==> src/rtl/keypad_matrix_scanner.sv <==
`default_nettype none
// ============================================================================
//  Module   : keypad_matrix_scanner
//  Brief    : 4x4 matrix keypad scanner with press/release debounce and
//             one-hot key code output. Optional KEY_STROBE_EN adds key_valid.
//  Revision : 1.0 - initial release
// ============================================================================
module keypad_matrix_scanner #(
    parameter int SCAN_DIV     = 50000,
    parameter int DEBOUNCE_CNT = 1000000
) (
    input  logic        clk,
    input  logic        RSTn,
    input  logic [3:0]  row_in,
    output logic [3:0]  col_out,
    output logic [15:0] onehot,
    output logic        key_down
`ifdef KEY_STROBE_EN
    ,
    output logic        key_valid
`endif
);

    localparam int c_SLOT_W = (SCAN_DIV > 1) ? $clog2(SCAN_DIV) : 1;
    localparam int c_DEB_W  = (DEBOUNCE_CNT > 1) ? $clog2(DEBOUNCE_CNT) : 1;
    localparam logic [c_SLOT_W-1:0] c_SLOT_LAST = c_SLOT_W'(SCAN_DIV - 1);
    localparam logic [c_DEB_W-1:0]  c_DEB_LAST  = c_DEB_W'(DEBOUNCE_CNT - 1);

    typedef enum logic [1:0] {
        ST_SCAN    = 2'd0,
        ST_CONFIRM = 2'd1,
        ST_HOLD    = 2'd2
    } state_t;

    state_t              r_state, w_state_nxt;
    logic [1:0]          r_col, w_col_nxt;
    logic [1:0]          r_row, w_row_nxt;
    logic [3:0]          r_pat, w_pat_nxt;
    logic [c_SLOT_W-1:0] r_slot, w_slot_nxt;
    logic [c_DEB_W-1:0]  r_deb, w_deb_nxt;
    logic [15:0]         r_onehot, w_onehot_nxt;
    logic                r_key_down, w_key_down_nxt;
    logic [3:0]          r_sync1, r_rs;

    logic                w_one_low;
    logic [1:0]          w_low_row;

    always_ff @(posedge clk or negedge RSTn) begin
        if (!RSTn) begin
            r_sync1 <= 4'hF;
            r_rs    <= 4'hF;
        end else begin
            r_sync1 <= row_in;
            r_rs    <= r_sync1;
        end
    end

    // A press is only considered when exactly one row reads low.
    always_comb begin
        w_one_low = 1'b1;
        w_low_row = 2'd0;
        case (r_rs)
            4'b1110: w_low_row = 2'd0;
            4'b1101: w_low_row = 2'd1;
            4'b1011: w_low_row = 2'd2;
            4'b0111: w_low_row = 2'd3;
            default: w_one_low = 1'b0;
        endcase
    end

    always_ff @(posedge clk or negedge RSTn) begin
        if (!RSTn) begin
            r_state    <= ST_SCAN;
            r_col      <= 2'd0;
            r_row      <= 2'd0;
            r_pat      <= 4'hF;
            r_slot     <= '0;
            r_deb      <= '0;
            r_onehot   <= 16'h0000;
            r_key_down <= 1'b0;
        end else begin
            r_state    <= w_state_nxt;
            r_col      <= w_col_nxt;
            r_row      <= w_row_nxt;
            r_pat      <= w_pat_nxt;
            r_slot     <= w_slot_nxt;
            r_deb      <= w_deb_nxt;
            r_onehot   <= w_onehot_nxt;
            r_key_down <= w_key_down_nxt;
        end
    end

    always_comb begin
        w_state_nxt    = r_state;
        w_col_nxt      = r_col;
        w_row_nxt      = r_row;
        w_pat_nxt      = r_pat;
        w_slot_nxt     = r_slot;
        w_deb_nxt      = r_deb;
        w_onehot_nxt   = r_onehot;
        w_key_down_nxt = r_key_down;
        unique case (r_state)
            ST_SCAN: begin
                if (r_slot == c_SLOT_LAST) begin
                    w_slot_nxt = '0;
                    if (w_one_low) begin
                        w_state_nxt = ST_CONFIRM;
                        w_row_nxt   = w_low_row;
                        w_pat_nxt   = r_rs;
                        w_deb_nxt   = '0;
                    end else begin
                        w_col_nxt = r_col + 2'd1;
                    end
                end else begin
                    w_slot_nxt = r_slot + c_SLOT_W'(1);
                end
            end
            ST_CONFIRM: begin
                if (r_rs != r_pat) begin
                    w_state_nxt = ST_SCAN;
                    w_col_nxt   = r_col + 2'd1;
                    w_slot_nxt  = '0;
                    w_deb_nxt   = '0;
                end else if (r_deb == c_DEB_LAST) begin
                    w_state_nxt    = ST_HOLD;
                    w_deb_nxt      = '0;
                    w_onehot_nxt   = 16'h0001 << {r_row, r_col};
                    w_key_down_nxt = 1'b1;
                end else begin
                    w_deb_nxt = r_deb + c_DEB_W'(1);
                end
            end
            ST_HOLD: begin
                // Only the latched row matters; other rows are ignored.
                if (r_rs[r_row]) begin
                    if (r_deb == c_DEB_LAST) begin
                        w_state_nxt    = ST_SCAN;
                        w_col_nxt      = r_col + 2'd1;
                        w_slot_nxt     = '0;
                        w_deb_nxt      = '0;
                        w_onehot_nxt   = 16'h0000;
                        w_key_down_nxt = 1'b0;
                    end else begin
                        w_deb_nxt = r_deb + c_DEB_W'(1);
                    end
                end else begin
                    w_deb_nxt = '0;
                end
            end
            default: begin
                w_state_nxt = ST_SCAN;
                w_slot_nxt  = '0;
                w_deb_nxt   = '0;
            end
        endcase
    end

`ifdef KEY_STROBE_EN
    logic r_key_valid;

    always_ff @(posedge clk or negedge RSTn) begin
        if (!RSTn) begin
            r_key_valid <= 1'b0;
        end else begin
            r_key_valid <= (r_state == ST_CONFIRM) && (w_state_nxt == ST_HOLD);
        end
    end

    assign key_valid = r_key_valid;
`endif

    assign col_out  = ~(4'b0001 << r_col);
    assign onehot   = r_onehot;
    assign key_down = r_key_down;

endmodule
`default_nettype wire

==> config.mk <==
export PLATFORM = asap7
export DESIGN_NAME = keypad_matrix_scanner
export DESIGN_NICKNAME = d
export VERILOG_FILES = /design/src/rtl/keypad_matrix_scanner.sv
export SDC_FILE = /design/constraint.sdc
export NUM_CORES = 1
export LEC_CHECK = 0
export BUFFER_PORTS_ARGS = -buffer_cell BUFx2_ASAP7_75t_R
export CORE_MARGIN = 1
export CORE_UTILIZATION = 45
export CORNER = TC
export CTS_BUF_LIST = BUFx16f_ASAP7_75t_R
export CTS_CLUSTER_SIZE = 20
export DETAILED_ROUTE_END_ITERATION = 6
export SETUP_SLACK_MARGIN = 15.0
export SKIP_LAST_GASP = 1
export SYNTH_ARGS = -nofsm -noshare
export SYNTH_HDL_FRONTEND = slang
export SYNTH_SLANG_ARGS = --single-unit
==> constraint.sdc <==
# times in ps, capacitances in fF
create_clock -name clk -period 635 [get_ports clk]
set_input_delay 95.25 -clock clk [delete_from_list [all_inputs] [get_ports clk]]
set_output_delay 95.25 -clock clk [all_outputs]
set_load 1 [all_outputs]
# Word level (Yosys, flattened, before mapping)

Index checks and enable logic that the tools add are counted.

Flip-flop bits (word level): 71
Bits in latches: 0
Memories: 0
Bits in read-only memories: 0
Input bits: 6
Bits in writable memories: 0
Word-level logic and storage cells: 81

Order comparisons: 1
Divide/modulo/power cells: 0
Multiplexer cells: 36
$mul: 0
Reduce and logical (&&, ||, !) cells: 10
Equality and inequality tests: 18
Shift-type cells: 2
Bitwise logic cells: 1
Add/sub/neg operators: 3

Operators by type and width:

| cell                                                                   | count |
|---|---|
| 20-bit 2-to-1 mux                                                      | 5 |
| 16-bit 2-to-1 mux                                                      | 6 |
| 20-bit case mux with 3 select lines                                    | 1 |
| 16-bit case mux with 3 select lines                                    | 1 |
| 16-bit case mux with 2 select lines                                    | 1 |
| 2-bit 2-to-1 mux                                                       | 11 |
| 20-bit by 1-bit adder with 20-bit output (second input constant)       | 1 |
| 20-bit equality test (second input constant)                           | 1 |
| 2-bit case mux with 3 select lines                                     | 3 |
| 16-bit by 1-bit adder with 16-bit output (second input constant)       | 1 |
| 16-bit equality test (second input constant)                           | 1 |
| 2-bit != test (second input constant)                                  | 8 |
| 1-bit by 4-bit << shifter with 16-bit output (first input constant)    | 1 |
| 4-bit equality test (second input constant)                            | 3 |
| 5-bit AND reduction                                                    | 2 |
| 1-bit 2-to-1 mux                                                       | 6 |
| 3-bit AND reduction                                                    | 2 |
| 6-bit AND reduction                                                    | 1 |
| 4-bit by 3-bit equality test with 1-bit output (second input constant) | 1 |
| 4-bit != test                                                          | 1 |
| 4-bit NOT                                                              | 1 |
| 4-bit OR reduction                                                     | 1 |
| 1-bit by 2-bit << shifter with 4-bit output (first input constant)     | 1 |
| 2-bit by 3-bit < comparator with 1-bit output (second input constant)  | 1 |
| 10 further kinds                                                       | 10 |

# Longest topological paths before layout

Gate-level depths: netlist of run 1.

Depth in word-level cells: 6
Depth in mapped cells: 9
Mapped depth without buffers: 6

# Worst setup path before layout of run 1

Ideal clock, no wire load.

Kind: register to register
Start: register r_rs[3]
End: register r_onehot[12], in the netlist onehot[12]
Arrival time: 295.5 ps
Period minus slack after synthesis: 314.3 ps
Stages on the path, launching flop included: 10
Setup slack: 320.7 ps
Data required time: 616.2 ps
Cell sequence: DFFASRHQNx1 -> BUFx6f -> XOR2x2 -> OR3x1 -> OR4x2 -> AO21x1 -> BUFx6f -> BUFx12f -> NAND2x1 -> OA21x2

Word-level cells in the longest chain between the ends: 4
Elaborated cells between the ends (all ways): 6
Those cells by class: 3 x eq/ne; 2 x mux; 1 x reduce/logical

RTL lines:

| item                                      | line | RTL |
|---|---|---|
| start, declared                           | 43   | `logic [3:0] r_sync1, r_rs;` |
| start signal, assigned                    | 54   | `r_rs <= r_sync1;` |
| 1-bit binary-select mux with 2-bit select | 135  | `if (r_rs[r_row]) begin` |
| 1-bit 2-to-1 mux (not written as such)    | 135  |  |
| 2-bit != test (no line)                   | -    |  |
| 5-bit AND reduction (no line) (*)         | -    |  |
| end signal, assigned                      | 88   | `r_onehot <= w_onehot_nxt;` |
| end, declared                             | 41   | `logic [15:0] r_onehot, w_onehot_nxt;` |

Mark *: on every way between the ends. The rest lies on a longest branch, timed or not. The select of a mux whose other input is x is not followed.
A chain may end at the register's enable or synchronous reset.

# Worst setup path after layout of run 1

Start: register r_rs[3]
End: register r_deb[3]

Word-level cells in the longest chain between the ends: 5
Elaborated cells between the ends (all ways): 14
Those cells by class: 6 x eq/ne; 6 x mux; 2 x reduce/logical

RTL lines:

| item                                                                                  | line | RTL |
|---|---|---|
| 4-bit by 3-bit equality test with 1-bit output or 4-bit equality test (tied branches) | 62   | `case (r_rs)` |
| 4-bit OR reduction (no line)                                                          | -    |  |
| 1-bit 2-to-1 mux                                                                      | 62   |  |
| 2-bit != test (no line)                                                               | -    |  |
| 2-bit AND reduction (no line)                                                         | -    |  |
| end signal, assigned                                                                  | 87   | `r_deb <= w_deb_nxt;` |
| end, declared                                                                         | 40   | `logic [c_DEB_W-1:0] r_deb, w_deb_nxt;` |

Parallel ways exist; a longest one is shown, timed or not. The select of a mux whose other input is x is not followed.

==> results by group, run 1 <==
Status
  • Status: completed

Logic synthesis
  • Synth Flop Type: DFFASRHQNx1
  • Mapped Cells: 390
  • Cell variety after synth: 36
  • #FFs+latches synth: 71
  • Fraction of registers with async set/reset: 100%
  • Synthesized area: ~57 µm²
  • Post-synth top cells: 71 x DFFASRHQNx1, 53 x INVx1, 25 x OAI21x1
  • Top-area cell type share of the netlist area: between 40 and 50%
  • Synth Warn #: 1
  • Largest area contributor in the synthesized netlist: DFFASRHQNx1
  • Cell with the most instances after synthesis: DFFASRHQNx1
  • Area contributors post-synth: DFFASRHQNx1 47%, OAI21x1 5.1%, AOI21x1 4.7%, INVx1 4.1%, AO21x1 3.7%
  • Avg Inst Size Synth: 0.147 µm²
  • Post-synthesis sequential area ratio: between 40 and 50%

Finish
  • ANT cells: 0
  • Area grow syn2layout: 15.0%
  • Layout cell share with drive strength beyond 1: 22.4%
  • Final Cell Area: 65.8 µm²
  • Non-filler cells, final: about 560
  • Final layout net count: 483

Clocking
  • H-tree Lvls: 3
  • Post-CTS sizing: 0
  • CTS tree: done
  • Later-pin clock latency in the skew report: about 47 ps
  • Root Buffer: BUFx16f
  • Hold Buf Count CTS: 0
  • Clock buffer count from CTS: 9
  • Post-CTS setup buffers: 0
  • Worst-case clock buffer depth: 2
  • Clk sink count: 71
  • Reg clk slew, reported paths: between 10 and 15 ps

STA
  • Slew @ Worst Pin: between 150 and 200 ps
  • Slew headroom: about half
  • Period minus WS final: ~420 ps
  • Final Hold Fails: 0
  • Final worst clock skew: 3.44 ps
  • Max frequency: between 2000 and 2500 MHz
  • Final Setup Violations: 0
  • RSZ-0062 raised after global routing: false
  • Final Cycle Share: between 60% and 70%
  • Post-route setup slack: around 220 ps
  • Total Neg Setup Slack: 0 ps
  • Pins Over Slew Limit: 0

Drt
  • DRT iter0 DRCs: 87
  • DRC Markers: 0
  • Vias: 3804
  • Routed Antenna Nets: 0
  • Routed WL per cell: between 1.5 and 2 µm
  • Post-detailed-route via-to-cell ratio: 6.74
  • Drt pass-1 iters: 3
  • WL final: ~1000 µm

GRT
  • Overall Global Routing Usage: slightly above 7%
  • First-pass GRT wire length: ~1700 µm
  • Vias in the first global route: approximately 3400
  • GR Overflow Total: 0
  • Pin count of the biggest net entering global routing: 41

Run
  • Max Cap Viol: 0

Critical path
  • WP data required: approximately 670 ps
  • Type of the worst setup path: register to register
  • Worst Path Max Fanout: 35
  • Worst Reg-to-Reg Cells: 6
  • Buf/Inv on CP: 0
  • Worst r2r dst: r_deb[3]
  • Critical path's slowest cell: DFFASRHQNx1
  • CP startpoint kind: register
  • Crit. End Element: register
  • CP arrival: roughly 460 ps
  • Critical path, cell by cell: XNOR2x1, OR3x1, AND3x1, OA21x2, AO21x1, OA211x2
  • R2r setup slk: around 220 ps
  • Crit-path max cell delay: roughly 86 ps
  • R2R Path Start: r_rs[3]
  • Crit path max-delay family: compound AO/OA/AOI/OAI gates

Power
  • Clk pwr share: between 60 and 70%
  • Sw Share: 26.7%
  • Switch Pwr: roughly 0.066 mW
  • Max IR drop VDD: between 2000 and 3000 µV
  • Comb power frac: approximately 3.8%
  • PwrDens: 3730 mW/mm²
  • Int Power: 0.180 mW
  • Leakage: slightly above 50 nW
  • Sequential Power Share: between 30% and 40%

Floorplanning
  • Initial Util: ~46%
  • Num ports: 27
  • Die area: between 150 and 200 µm²
  • Die Y: 13.3 µm
  • FP Rows: 41
  • Core area: approximately 120 µm²
  • Die Span X: about 13 µm

Hold path
  • HP Class: register to register
  • Worst Hold Depth: 1
  • Hold_sp: r_sync1[0]
  • Hold worst-path end: r_rs[0]

Placed design
  • Placed instance area: around 62 µm²
  • Final GP Congestion: between 0.5 and 0.6
  • Dpl hpwl: 684 µm
  • Place WS: around 220 ps
  • Port Buf Inserts: 26
  • Placed instance count: between 500 and 600
## state kept, by name (all words and copies together) (netlist names)
signal / count
r_rs: 4
r_slot: 16
r_deb: 20
onehot: 16
r_pat: 4
r_sync1: 4
r_row: 2
r_col: 2
key_down: 1
r_state: 2
## worst max-delay path by stage
stage | start | endpoint | slack (ps) | cells past startpoint
after floorplan | r_rs[3] | onehot[12] | 321 | 9
final | r_rs[3] | r_deb[3] | 219 | 6
after global routing | r_slot[12] | r_deb[10] | 206 | 6
after detailed placement | r_rs[0] | r_deb[5] | 224 | 6
after CTS | r_rs[3] | r_deb[16] | 222 | 6
after global placement | r_rs[0] | r_deb[1] | 227 | 6
## metrics by stage
step                hold WS [ps]  util, %  total power, mW
finish                      45.8     52.9            0.246
global route                46.9     52.9            0.255
CTS                         46.8     52.9            0.248
detailed placement          46.9     50.3           0.0897
global placement            46.6     50.3           0.0896
floorplan                   46.6        -           0.0861
## power groups by stage
stage	clock, mW	combinational, mW	sequential [mW]
after floorplan	0	0.00627	0.0799
after global placement	0	0.00924	0.0804
after detailed placement	0	0.00928	0.0804
after CTS	0.160	0.00930	0.0790
after global routing	0.165	0.0101	0.0789
final	0.157	0.00931	0.0790
## final cells by class
cell class	instances	area (µm²)
Fill cell	688	58.5
Sequential cell	71	26.9
Multi-Input combinational cell	243	25.6
Tie cell	71	3.11
Clock buffer	9	2.89
Tap cell	82	2.39
Inverter	53	2.32
Timing Repair Buffer	28	2.13
Clock inverter	7	0.423
## per-layer routing
metal / track usage, % / vias up / wire length (µm)
M1: - / 1450 / -
M2: 16.5 / 2172 / 395
M4: 1.63 / 35 / 50
M6: 0 / 0 / 0
M5: 3.50 / 0 / 38
M3: 14.2 / 147 / 510
M7: 0 / - / 0
## worst reg2reg max path: stages, from the launching register on
cell	delay, ps
DFFASRHQNx1	86
XNOR2x1	35
OR3x1	30
AND3x1	26
OA21x2	75
AO21x1	89
OA211x2	68
## placed cells by master (no fill, tap or decap), drive strengths merged, types with 20 or more instances in the layout
cell type,count
BUF,37
AND3,20
TIEHI,71
AO21,25
AOI21,23
NAND2,21
OAI21,25
INV,60
DFFASRHQN,71
## logic make-up after synthesis
kind of cell	count (synthesis)	synth area share [%]
compound gates	108	20.7
other cells	1	0.0765
buf+inv	75	8.08
simple gates	125	21.2
flops	71	47.0
xor+xnor	10	2.83
(Power assumes the default switching activity.)
==> run 2, diff against run 1 <==
- clock period: 635 -> 400 ps (I/O delays scaled with it)
==> run 2 against run 1 <==
  * Cell count increased by 1.2%
  * Register-to-register slack got worse by 170 ps
  * Flip-flop and latch count unchanged
  * First-iteration DRC count decreased by 21%
  * Clock skew increased by 0.56 ps
  * Sequential power increased by 58%
  * Via count increased by 0.71%
  * Hold slack got worse by 32 ps
  * Highest routed layer unchanged
==> results by group, run 2 (synthesis results as in run 1) <==
Hold path
  • Hold worst-path end: r_sync1[1]
  • Worst Hold Depth: 1 (unchanged)
  • Hold_sp: row_in[1]
  • HP Class: input port to register

Floorplanning
  • Initial Util: 46.0% (unchanged)
  • FP Rows: 41 (unchanged)
  • Core area: 124 µm² (unchanged)
  • Num ports: 27 (unchanged)
  • Die Span X: 13.3 µm (unchanged)
  • Die Y: 13.3 µm (unchanged)
  • Die area: 176 µm² (unchanged)

Power
  • Clk pwr share: 64.5% (+0.4 points)
  • PwrDens: 5950 mW/mm² (+59%)
  • Leakage: 52.4 nW (+2.9%)
  • Comb power frac: 3.9% (about the same)
  • Final Power: 0.395 mW (+61%)
  • Int Power: 0.287 mW (+60%)
  • Sequential Power Share: 31.6% (-0.6 points)
  • Switch Pwr: 0.108 mW (+65%)
  • Max IR drop VDD: 5170 µV (+86%)
  • Sw Share: 27.3% (+0.59 points)

Finish
  • Area grow syn2layout: 16.2%
  • Layout cell share with drive strength beyond 1: 23.5% (+1.1 points)
  • Most flops, register: r_deb
  • Non-filler cells, final: 571 (+1.2%)
  • Filler cells: 689 (+0.15%)
  • Final Cell Area: 66.5 µm² (+1.0%)
  • ANT cells: 0 (unchanged)
  • Most frequent cells in the layout: 71 x DFFASRHQNx1, 71 x TIEHIx1, 53 x INVx1
  • Largest register FFs: 20 (unchanged)
  • Final layout net count: 490 (+1.4%)

GRT
  • Vias in the first global route: 3600 (+4.7%)
  • Overall Global Routing Usage: 7.31% (+0.050 points)
  • First-pass GRT wire length: 1670 µm (+0.42%)
  • Pin count of the biggest net entering global routing: 45 (+9.8%)
  • GR Overflow Total: 0 (unchanged)

Drt
  • Routed WL per cell: 1.74 µm (-1.3%)
  • DRT iter0 DRCs: 69 (-21%)
  • DRC Markers: 0 (unchanged)
  • Vias: 3831 (+0.71%)
  • Routed Antenna Nets: 0 (unchanged)
  • WL final: 994 µm (-0.10%)
  • Post-detailed-route via-to-cell ratio: 6.71 (-0.52%)
  • Drt pass-1 iters: 4 (+1)

STA
  • Max frequency: 2870 MHz (+19%)
  • Final Hold Fails: 0 (unchanged)
  • Slew headroom: 25.4% (-24 points)
  • Final Cycle Share: 87.2% (+22 points)
  • RSZ-0062 raised after global routing: false
  • Total Neg Setup Slack: 0 ps (unchanged)
  • Period minus WS final: 349 ps (-67.4 ps)
  • Final Setup Violations: 0 (unchanged)
  • Slew @ Worst Pin: 239 ps (+77.0 ps)
  • Final worst clock skew: 4.00 ps (+0.564 ps)
  • Pins Over Slew Limit: 0 (unchanged)

Critical path
  • CP arrival: 377 ps (-79 ps)
  • Worst Reg-to-Reg Cells: 7 (+1)
  • WP data required: 428 ps (-247 ps)
  • Crit. End Element: register
  • CP startpoint kind: register
  • R2r setup slk: 51 ps (-168 ps)
  • Worst Path Max Fanout: 34 (-2.9%)
  • Worst r2r dst: r_deb[19]
  • Type of the worst setup path: register to register
  • R2R Path Start: r_rs[0]

Clocking
  • Root Buffer: BUFx16f
  • CTS tree: done
  • Reg clk slew, reported paths: 11 ps (about the same)
  • Post-CTS sizing: 0 (unchanged)
  • Hold Buf Count CTS: 0 (unchanged)
  • Post-CTS setup buffers: 0 (unchanged)
  • Clock buffer count from CTS: 9 (unchanged)
  • Clk sink count: 71 (unchanged)
  • H-tree Lvls: 3 (unchanged)
  • Later-pin clock latency in the skew report: 48 ps (about the same)
  • Worst-case clock buffer depth: 2 (unchanged)

Placed design
  • Port Buf Inserts: 26 (unchanged)
  • Placed instance area: 63.1 µm² (+0.98%)
  • Placed instance count: 555 (+1.3%)
  • Dpl hpwl: 701 µm (+2.6%)
  • Final GP Congestion: 0.551 (-1.0%)

Run
  • Max Cap Viol: 0 (unchanged)

Status
  • Status: completed
[run 2: changes by cell type in the layout (fill, tap and decap cells not counted)]
| cell | previous run | this run |
|---|---|---|
| INVx4 | 0 | 2 |
| BUFx3 | 1 | 8 |
| INVx3 | 1 | 2 |
| INVx2 | 6 | 3 |
[run 2: power by group through the flow]
stage	clock (mW)	sequential [mW]	combinational, mW
floorplan	0	0.127	0.00993
global placement	0	0.127	0.0151
detailed placement	0	0.127	0.0152
CTS	0.258	0.125	0.0152
global route	0.266	0.125	0.0166
finish	0.255	0.125	0.0153
[run 2: final cells by class]
| type | count | area (µm²) | share of cell area, % |
|---|---|---|---|
| clock buffer | 9 | 2.89 | 4.34 |
| clock inverter | 7 | 0.496 | 0.746 |
| inverter | 53 | 2.32 | 3.49 |
| multi-input combinational | 243 | 25.6 | 38.6 |
| sequential | 71 | 26.9 | 40.5 |
| tap | 82 | 2.39 | 3.60 |
| tie | 71 | 3.11 | 4.67 |
| timing repair buffer | 35 | 2.74 | 4.12 |
[run 2: worst max path at each step]
stage             from  slack (ps)         end  depth (start not counted)
4_1_cts        r_rs[0]          53    r_deb[6]                          6
3_3_place_gp   r_rs[0]          57   r_deb[16]                          6
5_1_grt        r_rs[0]          42   r_deb[14]                          6
6_report       r_rs[0]          51   r_deb[19]                          7
2_1_floorplan  r_rs[3]          86  onehot[12]                          9
3_5_place_dp   r_rs[0]          55   r_deb[19]                          7
[run 2: critical path, stage by stage (launching register included)]
cell         delay (ps)
DFFASRHQNx1          85
XNOR2x1              35
OR3x1                20
AND3x1               36
OA21x2               30
BUFx3                54
OR4x1                31
AND3x1               24
[run 2: metrics by stage]
stage	hold WS (ps)	worst slack, ps	util, %
floorplan	33.3	85.7	-
finish	14.2	51.1	53.5
global placement	47.2	57.1	50.8
global route	12.2	42.3	53.5
detailed placement	47.4	55.4	50.8
CTS	12.5	52.8	53.5
[run 2: per-layer routing]
metal / routed length (µm) / vias up / track usage, %
M7: 0 / - / 0
M6: 0 / 0 / 0
M5: 43 / 0 / 3.55
M4: 57 / 38 / 1.52
M3: 506 / 178 / 14.6
M2: 387 / 2151 / 16.3
M1: - / 1464 / -
